**src/rtl/fetch_unit.sv**
```systemverilog
// Instruction-fetch stage: owns the PC, drives it to instruction memory and
// registers the returned word into an IF/ID slot with a valid/ready handshake.
module fetch_unit #(
  parameter int                  REG_SIZE = 32,
  parameter logic [REG_SIZE-1:0] RESET_PC = '0,
  parameter logic [REG_SIZE-1:0] NOP_INST = REG_SIZE'(32'h0000_0013)
) (
  input  logic                clk,
  input  logic                rst,
  output logic [REG_SIZE-1:0] imem_addr_o,
  input  logic [REG_SIZE-1:0] imem_inst_i,
  input  logic                redirect_i,
  input  logic [REG_SIZE-1:0] redirect_pc_i,
  input  logic                ready_i,
  output logic                valid_o,
  output logic [REG_SIZE-1:0] inst_o,
  output logic [REG_SIZE-1:0] pc_o,
  output logic [REG_SIZE-1:0] pc_plus4_o,
  output logic                misaligned_o,
  output logic [REG_SIZE-1:0] fetch_count_o
);

  typedef enum logic {FETCH, TRAP} state_t;

  localparam logic [REG_SIZE-1:0] FOUR = REG_SIZE'(4);
  localparam logic [REG_SIZE-1:0] ONE  = REG_SIZE'(1);

  state_t              state_reg;
  logic [REG_SIZE-1:0] pc_reg;
  logic                valid_reg;
  logic [REG_SIZE-1:0] inst_reg;
  logic [REG_SIZE-1:0] pc_out_reg;
  logic [REG_SIZE-1:0] pc_plus4_reg;
  logic                misaligned_reg;
  logic [REG_SIZE-1:0] fetch_count_reg;

  logic load;
  logic handshake;
  logic redirect_misaligned;

  assign load                = !valid_reg || ready_i;
  assign handshake           = valid_reg && ready_i;
  assign redirect_misaligned = redirect_pc_i[1:0] != 2'b00;

  always_ff @(posedge clk or posedge rst) begin
    if (rst) begin
      state_reg       <= FETCH;
      pc_reg          <= RESET_PC;
      valid_reg       <= 1'b0;
      inst_reg        <= NOP_INST;
      pc_out_reg      <= '0;
      pc_plus4_reg    <= FOUR;
      misaligned_reg  <= 1'b0;
      fetch_count_reg <= '0;
    end else begin
      // Handshakes are counted even on the edge that flushes the slot.
      if (handshake) begin
        fetch_count_reg <= fetch_count_reg + ONE;
      end
      case (state_reg)
        FETCH: begin
          if (redirect_i && redirect_misaligned) begin
            state_reg      <= TRAP;
            misaligned_reg <= 1'b1;
            valid_reg      <= 1'b0;
            inst_reg       <= NOP_INST;
          end else if (redirect_i) begin
            pc_reg    <= redirect_pc_i;
            valid_reg <= 1'b0;
            inst_reg  <= NOP_INST;
          end else if (load) begin
            inst_reg     <= imem_inst_i;
            pc_out_reg   <= pc_reg;
            pc_plus4_reg <= pc_reg + FOUR;
            valid_reg    <= 1'b1;
            pc_reg       <= pc_reg + FOUR;
          end
        end
        TRAP: begin
          valid_reg      <= 1'b0;
          inst_reg       <= NOP_INST;
          misaligned_reg <= 1'b1;
        end
        default: state_reg <= TRAP;
      endcase
    end
  end

  assign imem_addr_o   = pc_reg;
  assign valid_o       = valid_reg;
  assign inst_o        = inst_reg;
  assign pc_o          = pc_out_reg;
  assign pc_plus4_o    = pc_plus4_reg;
  assign misaligned_o  = misaligned_reg;
  assign fetch_count_o = fetch_count_reg;

endmodule

```
**config.mk**
```make
export PLATFORM = asap7
export DESIGN_NAME = fetch_unit
export DESIGN_NICKNAME = d
export VERILOG_FILES = /design/src/rtl/fetch_unit.sv
export SDC_FILE = /design/constraint.sdc
export NUM_CORES = 1
export LEC_CHECK = 0
export ABC_AREA = 1
export ABC_CLOCK_PERIOD_IN_PS = 510
export BUFFER_PORTS_ARGS = -buffer_cell BUFx2_ASAP7_75t_R
export CELL_PAD_IN_SITES_DETAIL_PLACEMENT = 0
export CELL_PAD_IN_SITES_GLOBAL_PLACEMENT = 1
export CORE_MARGIN = 3
export CORE_UTILIZATION = 44
export CORNER = BC
export CTS_CLUSTER_SIZE = 14
export DETAILED_ROUTE_END_ITERATION = 16
export MAX_ROUTING_LAYER = M5
export PLACE_DENSITY = 0.89
export RECOVER_POWER = 100
export SYNTH_ARGS = -nofsm -noshare
export SYNTH_HDL_FRONTEND = slang
export SYNTH_SLANG_ARGS = --single-unit
```
**constraint.sdc**
```tcl
# times in ps, capacitances in fF
create_clock -name clk -period 510 [get_ports clk]
set_input_delay 51 -clock clk [delete_from_list [all_inputs] [get_ports clk]]
set_output_delay 51 -clock clk [all_outputs]
set_load 10 [all_outputs]
```
==> qor.yml, run 1 <==
critical_path:
  criticalPathCategory: "input pin to flip-flop"
  cp_max_fo: 62
  crit_arrival_ps: 448
  cp.required_ps: 554
  reg2reg_from: "state_reg$_DFF_PP0_"
  cp-startpoint: "redirect_i"
  start_kind: "input pin"
  cp-end-kind: "flip-flop"
timing:
  worst_slack_ps: 106.5
  maxSlewHeadroom: -0.7899
  slew_violations: 85
  period_share: 0.7911
  max_freq_ghz: 2.478
  hold_slack_ps: 3.636
  tightest_slew_ps: 572.8
  setup_viol: 0
  hold_violations: 0
  rsz0062_at_grt: "false"
  setup_tns_ps: 0
  finalClockSkew_ps: 4.042
  finalCriticalPeriod_ps: 403.5
die:
  row_count: 62
  fp.dieArea_um2: 531.4
  die_w_um: 23.05
  start_util: 0.4494
  design.core.area_um2: 284.7
  io_pins: 230
  die_h_um: 23.05
cts:
  clock_latency_ps: 64
  cts_made_buffers: 17
  cts_setup_buffers: 0
  cts_sinks: 161
  cts.path.max_buffers: 2
  cts-htree-levels: 4
  path_clk_slew_ps: 13
  cts_tree: "built"
  cts_root_buffer: "BUFx4"
global_route:
  grt_pass1_wl_um: 5074
  grt_use_total: 0.09985
  first_global_vias: 8517
  grt_max_degree: 85
  overflow: 0
synthesis:
  syn_inst: 918
  yosys_warnings: 1
  yosysTopAreaCell: "DFFASRHQNx1"
  synth_area_um2: 128.0
  synth.top_cell.area_share: 0.4770
  yosysSeqAreaShare: 0.4770
  avgSynthCellArea_um2: 0.1394
  ys_ff_latch: 161
  synthTopCellsByArea: "DFFASRHQNx1 (48%), NOR2x1 (7.1%), INVx1 (6.0%)"
  yosys.cell_types.count: 34
finish:
  nNetsFinal: 1398
  drive_gt1_frac: 0.3035
  syn2layout_area_growth_pct: 25.19
  antenna_cells: 0
  nFillCells: 1589
  final_cells: 1465
power:
  design_power_total_mw: 0.8046
  leakage_nw: 90.15
  power_density_nw_per_um2: 5023
  ir_drop_v: 0.002161
route:
  dr.pass1.iters: 4
  route.detailed.wl_per_inst_um: 2.358
  ant_nets: 0
  vias: 9415
  wirelength_um: 3454
  route.detailed.drc: 0
  drt_iter0_markers: 186
  viasPerCell: 6.427
place:
  dp_hpwl_um: 2687
  gp_congestion: 0.6089
  placedCellCount: 1390
  portBuffers: 229
  place_ws_ps: 88.97
run_status:
  outcome: "complete, but fails checks"
  violations: "capacitance limit, slew limit"
hold_path:
  min_path_type: "input pin to flip-flop"
  min_from: "imem_inst_i[1]"
job:
  drv_cap: 1
-- path summary, 6_finish.rpt --
kind,depth (start not counted),slack (ps),endpoint
max,8,107,pc_plus4_o[23]$_DFFE_PP0P_
min,2,4,inst_o[1]$_DFFE_PP1P_
max reg2reg,6,116,pc_plus4_o[23]$_DFFE_PP0P_
min reg2reg,1,38,misaligned_o$_DFFE_PP0P_
max in group asynchronous,3,137,misaligned_o$_DFFE_PP0P_
min in group asynchronous,2,112,fetch_count_o[3]$_DFFE_PP0P_
-- placed cells by master (no fill, tap or decap), drive strengths merged --
cell type | synthesis | routed
BUF | 45 | 302
INV | 180 | 186
DFFASRHQN | 161 | 161
TIEHI | 1 | 161
NOR2 | 110 | 110
NAND2 | 78 | 78
AO21 | 76 | 76
AND3 | 48 | 48
XOR2 | 42 | 42
OAI21 | 39 | 39
AO32 | 29 | 29
AOI21 | 20 | 20
AND2 | 19 | 19
OA21 | 15 | 15
OR2 | 10 | 10
NAND3 | 10 | 10
OAI22 | 8 | 8
OR4 | 5 | 5
AO22 | 5 | 5
NOR3 | 5 | 5
AND4 | 4 | 4
OA22 | 3 | 3
AOI22 | 3 | 3
AOI211 | 1 | 1
OR3 | 1 | 1
-- cells by family after synthesis --
logic type / share of synthesized area
xor gates and xnor gates: 0.05264
buffers and inverters: 0.08968
other: 0.0003418
AOI/OAI and AO/OA: 0.1666
DFF: 0.4770
and+or+nand+nor: 0.2138
-- power breakdown --
group	internal [mW]	switching (mW)	total (mW)
Combinational	0.0181	0.0342	0.0523
Sequential	0.309	0.000301	0.309
Clock	0.258	0.185	0.443
-- per-layer routing --
metal / GRT usage / wire length [µm]
M6: - / 0
M7: - / 0
M3: 0.1554 / 1671
M2: 0.1648 / 1280
M4: 0.03210 / 370
M5: 0.02099 / 132
-- per-stage QoR --
stage	cell area (µm²)	util
2_1_floorplan	135.0	-
3_3_place_gp	152.2	0.5344
3_5_place_dp	152.2	0.5344
4_1_cts	160.2	0.5627
5_1_grt	160.2	0.5626
6_report	160.2	0.5626
-- Yosys cell counts --
cell / instances
INVx2: 3
NAND2x2: 5
BUFx6f: 1
NOR2x1: 104
AND2x4: 2
INVx3: 1
AND3x1: 48
TIEHIx1: 1
INVx1: 176
AOI21x1: 20
AOI22x1: 3
OA21x2: 15
XOR2x2: 42
OAI22x1: 8
NOR3x1: 5
BUFx3: 7
BUFx4f: 1
AO21x1: 76
OA22x2: 3
AO22x1: 5
BUFx2: 35
AND4x1: 4
AOI211x1: 1
BUFx4: 1
NAND3x1: 10
OR3x1: 1
AO32x1: 29
OR4x1: 5
DFFASRHQNx1: 161
AND2x2: 17
NAND2x1: 73
OAI21x1: 39
OR2x2: 10
NOR2x2: 6
-- critical path: stages --
cell and delay, ps:
BUFx2 38, INVx1 21, AND2x2 63, NAND2x2 73
AND2x4 60, INVx3 64, AO21x1 23, AND2x2 14
-- area by class of cell --
type | count | area, µm² | area share
flip-flops and latches | 161 | 61.03 | 0.3810
clock buffers | 24 | 4.622 | 0.02885
clock inverters | 6 | 0.5249 | 0.003277
well taps | 124 | 3.616 | 0.02257
repair buffers | 278 | 20.27 | 0.1265
tie cells | 161 | 7.042 | 0.04396
inverters | 180 | 7.917 | 0.04942
multi-input cells | 531 | 55.17 | 0.3444
-- what timing repair did --
action,CTS,global route
hold buffers,40,5
gates resized for setup,0,0
endpoints found under the hold margin,40,5
No activity file was read; power rests on OpenSTA's default activity.
==> run 2, diff against run 1 <==
- ABC_CLOCK_PERIOD_IN_PS: 510 -> 340
- CORE_UTILIZATION: 44 -> 39
- PLACE_DENSITY: 0.89 -> 0.84
- clock period: 510 -> 340 ps (I/O delays scaled with it)
==> run 2 against run 1 <==
Against the previous run:
- highest routed layer unchanged
- the flow still finishes with violations (capacitance limit, slew limit)
- combinational power is 87% higher
- via count is 5.6% higher
- first-iteration DRC count is 26% higher
- die area is 9.4% higher
- clock-buffer cell count is 2 lower
==> qor.yml, run 2 (synthesis results as in run 1) <==
timing:
  hold_slack_ps: 2.062  # -1.574 ps
  setup_viol: 0  # unchanged
  rsz0062_at_grt: "false"
  finalClockSkew_ps: 5.526  # +1.483 ps
  setup_tns_ps: 0  # unchanged
  maxSlewHeadroom: -0.3807  # +0.4092
  period_share: 0.8706
  slew_violations: 67  # -21%
  tightest_slew_ps: 441.8  # -130.9 ps
  finalCriticalPeriod_ps: 296.0
  hold_violations: 0  # unchanged
  worst_slack_ps: 44.01  # -62.51 ps
  max_freq_ghz: 3.379
global_route:
  first_global_vias: 9145  # +7.4%
  overflow: 0  # unchanged
  grt_max_degree: 67  # -21%
  grt_pass1_wl_um: 5373  # +5.9%
  grt_use_total: 0.09532  # -0.004529
cts:
  cts_sinks: 161  # unchanged
  cts_root_buffer: "BUFx4"
  clock_latency_ps: 65  # about the same
  post_cts_resized: 0  # unchanged
  cts_tree: "built"
  cts.path.max_buffers: 2  # unchanged
  path_clk_slew_ps: 17  # +4 ps
  cts-htree-levels: 4  # unchanged
  cts_made_buffers: 17  # unchanged
run_status:
  violations: "capacitance limit, slew limit"
  outcome: "complete, but fails checks"
critical_path:
  start_kind: "flip-flop"
  rrSetupSlack_ps: 44  # -72 ps
  cp_max_fo: 54  # -13%
  reg2reg_to: "pc_plus4_o[27]$_DFFE_PP0P_"
  reg2reg_depth: 6  # unchanged
  cp.required_ps: 388  # -166 ps
  cp-end-kind: "flip-flop"
  criticalPathCategory: "flip-flop to flip-flop"
  reg2reg_from: "state_reg$_DFF_PP0_"
  crit_arrival_ps: 344  # -104 ps
power:
  seqPwrFrac: 0.380  # -0.004
  sw_frac_of_total: 0.2895  # +0.01669
  leakage_nw: 93.51  # +3.7%
  design_power_total_mw: 1.216  # +51%
  power_frac_comb: 0.080  # +0.015
  clkPwrFrac: 0.540  # -0.011
  p_int_mw: 0.8636  # +48%
  power_density_nw_per_um2: 7330  # +46%
  ir_drop_v: 0.003425  # +59%
  p_sw_mw: 0.3518  # +60%
finish:
  final_cell_mix: "BUFx2 (348), INVx1 (177), DFFASRHQNx1 (161), TIEHIx1 (161), NOR2x1 (107)"
  final_common_cell: "BUFx2"
  multi_input_area_um2: 55.05  # -0.21%
  syn2layout_area_growth_pct: 29.60
  drive_gt1_frac: 0.3413  # +0.03782
  nFillCells: 1798  # +13%
  antenna_cells: 0  # unchanged
  nNetsFinal: 1473  # +5.4%
  seqCellArea_um2: 61.03  # unchanged
die:
  design.core.area_um2: 321.4  # +13%
  die_h_um: 24.11  # +4.6%
  row_count: 66  # +6.5%
  die_w_um: 24.11  # +4.6%
  fp.dieArea_um2: 581.4  # +9.4%
  io_pins: 230  # unchanged
  start_util: 0.3981  # -0.05125
route:
  route.detailed.wl_per_inst_um: 2.328  # -1.2%
  ant_nets: 0  # unchanged
  viasPerCell: 6.416  # -0.16%
  drt_iter0_markers: 235  # +26%
  wirelength_um: 3609  # +4.5%
  route.detailed.drc: 0  # unchanged
  dr.pass1.iters: 4  # unchanged
  vias: 9945  # +5.6%
job:
  drv_cap: 1  # unchanged
place:
  place_ws_ps: 67.17  # -21.81 ps
  portBuffers: 229  # unchanged
  gp_congestion: 0.6119  # +0.49%
  dp_hpwl_um: 2788  # +3.8%
hold_path:
  holdPathStages: 4  # +2
  min_path_type: "input pin to flip-flop"
  hold_path_end: "fetch_count_o[26]$_DFFE_PP0P_"
  min_from: "ready_i"
run 2: cell count changes in the layout (fill, tap and decap cells not counted), moves of 2 or more:
cell    before  now
INVx4        2    4
BUFx12       4    0
BUFx8        1    5
BUFx2      280  348
BUFx3        0    5
run 2: power groups by stage:
stage | Sequential (mW) | Combinational, mW | Clock, mW
6_report | 0.462 | 0.0976 | 0.656
5_1_grt | 0.461 | 0.104 | 0.685
3_5_place_dp | 0.473 | 0.0687 | 0
4_1_cts | 0.461 | 0.0975 | 0.664
3_3_place_gp | 0.473 | 0.0686 | 0
2_1_floorplan | 0.475 | 0.0433 | 0
run 2: cell type report:
type                       instances  area share
clock inverter                    10    0.005275
tap                              132     0.02321
tie                              161     0.04247
clock buffer                      22     0.02558
multi-input combinational        531      0.3320
inverter                         180     0.04783
sequential                       161      0.3680
timing repair buffer             353      0.1556
run 2: through the flow:
step,util,instance area [µm²],std cells
CTS,0.5174,166.3,1549
global route,0.5160,165.8,1550
detailed placement,0.4761,153.0,1405
global placement,0.4761,153.0,1405
floorplan,-,135.0,1078
finish,0.5160,165.8,1550
run 2: worst max-delay path by stage:
stage,start,slack [ps],to,depth (start not counted)
2_1_floorplan,rst,92,inst_o[0]$_DFFE_PP1P_,1
3_3_place_gp,redirect_i,71,imem_addr_o[21]$_DFFE_PP0P_,9
3_5_place_dp,redirect_i,67,imem_addr_o[21]$_DFFE_PP0P_,9
4_1_cts,valid_o$_DFFE_PP0P_,77,imem_addr_o[21]$_DFFE_PP0P_,7
5_1_grt,state_reg$_DFF_PP0_,35,imem_addr_o[21]$_DFFE_PP0P_,7
6_report,state_reg$_DFF_PP0_,44,pc_plus4_o[27]$_DFFE_PP0P_,6
run 2: what timing repair did:
action / CTS / global route
hold endpoints to repair: 64 / 3
setup buffers: 0 / 0
hold buffers: 112 / 1
run 2: per-layer routing:
| metal | GRT usage | up-vias | wire length [µm] |
|---|---|---|---|
| M1 | - | 3711 | - |
| M2 | 0.1600 | 5513 | 1373 |
| M3 | 0.1429 | 584 | 1670 |
| M4 | 0.03435 | 137 | 406 |
| M5 | 0.02030 | 0 | 158 |
| M6 | - | 0 | 0 |
| M7 | - | - | 0 |
run 2: worst max-delay path, stage by stage, from the launching register on:
cell	delay, ps
DFFASRHQNx1	44
AND2x2	68
NAND2x2	11
AND2x2	41
INVx3	62
AO21x1	22
AND2x2	14
==> run 3, diff against run 2 <==
- ABC_AREA: 1 -> not set
==> run 3 against run 2 <==
Against the previous run:
- the flow now finishes without violations
- register-to-register slack lost 8 ps
- clock power shrank 5.6%
- sequential share of layout area grew 2.8 points
- wire length shrank 4.6%
- area after synthesis shrank 7.1%
- hold slack gained 0.98 ps
- total power grew 2.0%
- synthesized cell count shrank 10%
- non-clock buffer count shrank 22
- cell count shrank 8.6%
- clock-buffer cell count shrank 3
- final area shrank 7.0%
- critical path type unchanged
- largest power group unchanged
==> qor.yml, run 3 <==
timing:
  setup_viol: 0  # unchanged
  hold_violations: 0  # unchanged
  finalClockSkew_ps: 4.670  # -0.8560 ps
  period_share: 0.8927  # +0.02210
  slew_violations: 0  # -100%
  setup_tns_ps: 0  # unchanged
  max_freq_ghz: 3.295  # -2.5%
  finalCriticalPeriod_ps: 303.5  # +7.513 ps
  tightest_slew_ps: 290.4  # -151.4 ps
  rsz0062_at_grt: "false"
  maxSlewHeadroom: 0.09237  # +0.4731
global_route:
  grt_pass1_wl_um: 5080  # -5.5%
  grt_max_degree: 48  # -28%
  overflow: 0  # unchanged
  first_global_vias: 8552  # -6.5%
  grt_use_total: 0.09508  # -0.0002375
route:
  dr.pass1.iters: 4  # unchanged
  vias: 9490  # -4.6%
  ant_nets: 0  # unchanged
  drt_iter0_markers: 218  # -7.2%
  wirelength_um: 3443  # -4.6%
  viasPerCell: 6.697  # +4.4%
  route.detailed.drc: 0  # unchanged
  route.detailed.wl_per_inst_um: 2.430  # +4.4%
synthesis:
  synthTopCellsByCount: "INVx1 (170), DFFASRHQNx1 (161), OR3x1 (53)"
  yosysSeqAreaShare: 0.5133  # +0.03632
  ys_ff_latch: 161  # unchanged
  synthTopCellsByArea: "DFFASRHQNx1 (51%), INVx1 (6.3%), XNOR2x2 (4.6%)"
  yosys.cell_types.count: 32  # -5.9%
  ys.flop_type: "DFFASRHQNx1"
  yosysTopAreaCell: "DFFASRHQNx1"
  yosysMostFrequentCell: "INVx1"
  yosys_warnings: 1  # unchanged
  avgSynthCellArea_um2: 0.1441  # +3.4%
  synth.top_cell.area_share: 0.5133  # +0.03632
  synth_area_um2: 118.9  # -7.1%
  async_flop_share: 1.000  # unchanged
  syn_inst: 825  # -10%
run_status:
  outcome: "complete, no violations"
critical_path:
  criticalPathCategory: "flip-flop to flip-flop"
  cp_max_fo: 25  # -54%
  worstPathCellList: "OR3x1, AND3x1, BUFx2, NAND2x1, OA211x2"
  start_kind: "flip-flop"
  cp_slowest_cell: "AND3x1"
  cp-end-kind: "flip-flop"
  max_stage_delay_ps: 66  # -2 ps
  cp.required_ps: 389  # about the same
  crit_arrival_ps: 352  # +8 ps
die:
  design.core.area_um2: 295.8  # -8.0%
  die_w_um: 23.46  # -2.7%
  fp.dieArea_um2: 550.4  # -5.3%
  die_h_um: 23.46  # -2.7%
  row_count: 63  # -4.5%
  io_pins: 230  # unchanged
  start_util: 0.4020  # +0.003890
finish:
  antenna_cells: 0  # unchanged
  final_cell_mix: "BUFx2 (327), INVx1 (169), DFFASRHQNx1 (161), TIEHIx1 (161), OR3x1 (54)"
  nFillCells: 1585  # -12%
  syn2layout_area_growth_pct: 29.70  # about the same
  seqCellArea_um2: 61.03  # unchanged
  final_common_cell: "BUFx2"
  design_area_um2: 154.2  # -7.0%
  drive_gt1_frac: 0.3873  # +0.04597
  nNetsFinal: 1347  # -8.6%
  multi_input_area_um2: 46.00  # -16%
place:
  gp_congestion: 0.5932  # -3.1%
  portBuffers: 229  # unchanged
  dp_hpwl_um: 2562  # -8.1%
  placed_area_um2: 143.6  # -6.2%
power:
  leakage_nw: 82.08  # -12%
  ir_drop_v: 0.003414  # -0.31%
  power_density_nw_per_um2: 8041  # +9.7%
cts:
  cts_tree: "built"
  cts-htree-levels: 4  # unchanged
  post_cts_resized: 0  # unchanged
  ctsHoldBuffers: 85  # -24%
  clock_latency_ps: 64  # about the same
  cts_root_buffer: "BUFx4"
  path_clk_slew_ps: 14  # -3 ps
  cts_made_buffers: 17  # unchanged
  cts_sinks: 161  # unchanged
  cts_setup_buffers: 0  # unchanged
  cts.path.max_buffers: 2  # unchanged
job:
  drv_cap: 0  # -1
hold_path:
  min_path_type: "input pin to flip-flop"
run 3: power breakdown:
part,total [mW],internal [mW],switching [mW],leakage (nW)
registers,0.466,0.456,0.00990,17.2
logic,0.155,0.0584,0.0968,60.6
clock network,0.619,0.322,0.297,4.23
total,1.24,0.836,0.404,82.1
run 3: stage by stage:
step | hold WS (ps) | worst slack (ps) | instances | utilization | total power [mW]
floorplan | 34.78 | 92.47 | 985 | - | 0.5733
global placement | 37.96 | 64.18 | 1299 | 0.4854 | 0.6094
detailed placement | 38.27 | 61.02 | 1299 | 0.4854 | 0.6097
CTS | 0.07506 | 57.41 | 1415 | 0.5222 | 1.247
global route | 0.04522 | 30.84 | 1417 | 0.5214 | 1.276
finish | 3.039 | 36.50 | 1417 | 0.5214 | 1.240
run 3: cell families after synthesis:
logic type,Yosys count,synth area share
and+or+nand+nor,227,0.1778
DFF,161,0.5133
AOI/OAI and AO/OA,176,0.1633
xor gates and xnor gates,34,0.04586
buffers and inverters,226,0.09933
other,1,0.0003679
run 3: layout make-up:
class | count | share of cell area
multi-input cells | 437 | 0.2983
flip-flops and latches | 161 | 0.3958
clock buffers | 19 | 0.02383
inverters | 170 | 0.04831
clock inverters | 12 | 0.006618
repair buffers | 331 | 0.1577
tie cells | 161 | 0.04567
well taps | 126 | 0.02383
run 3: worst paths after layout:
kind	startpoint	to	slack (ps)	depth (start not counted)
min in group asynchronous	rst	fetch_count_o[10]$_DFFE_PP0P_	69	4
max	valid_o$_DFFE_PP0P_	pc_plus4_o[13]$_DFFE_PP0P_	36	5
max reg2reg	valid_o$_DFFE_PP0P_	pc_plus4_o[13]$_DFFE_PP0P_	36	5
max in group asynchronous	rst	pc_o[9]$_DFFE_PP0P_	121	5
min	ready_i	fetch_count_o[0]$_DFFE_PP0P_	3	3
min reg2reg	pc_plus4_o[15]$_DFFE_PP0P_	pc_plus4_o[15]$_DFFE_PP0P_	39	1
run 3: worst max-delay path, delay by kind of cell (launching register included):
kind                   cells  cell delay, ps
AND/OR/NAND/NOR            3             136
flip-flops                 1              58
buffers and inverters      1              57
AO/OA/AOI/OAI              1              23
run 3: layer usage:
layer  GRT usage  vias to the layer above  routed length, µm
M7             -                        -                  0
M1             -                     3496                  -
M2        0.1538                     5248               1254
M6             -                        0                  0
M5       0.02268                        0                148
M3        0.1352                      621               1533
M4       0.04797                      125                506
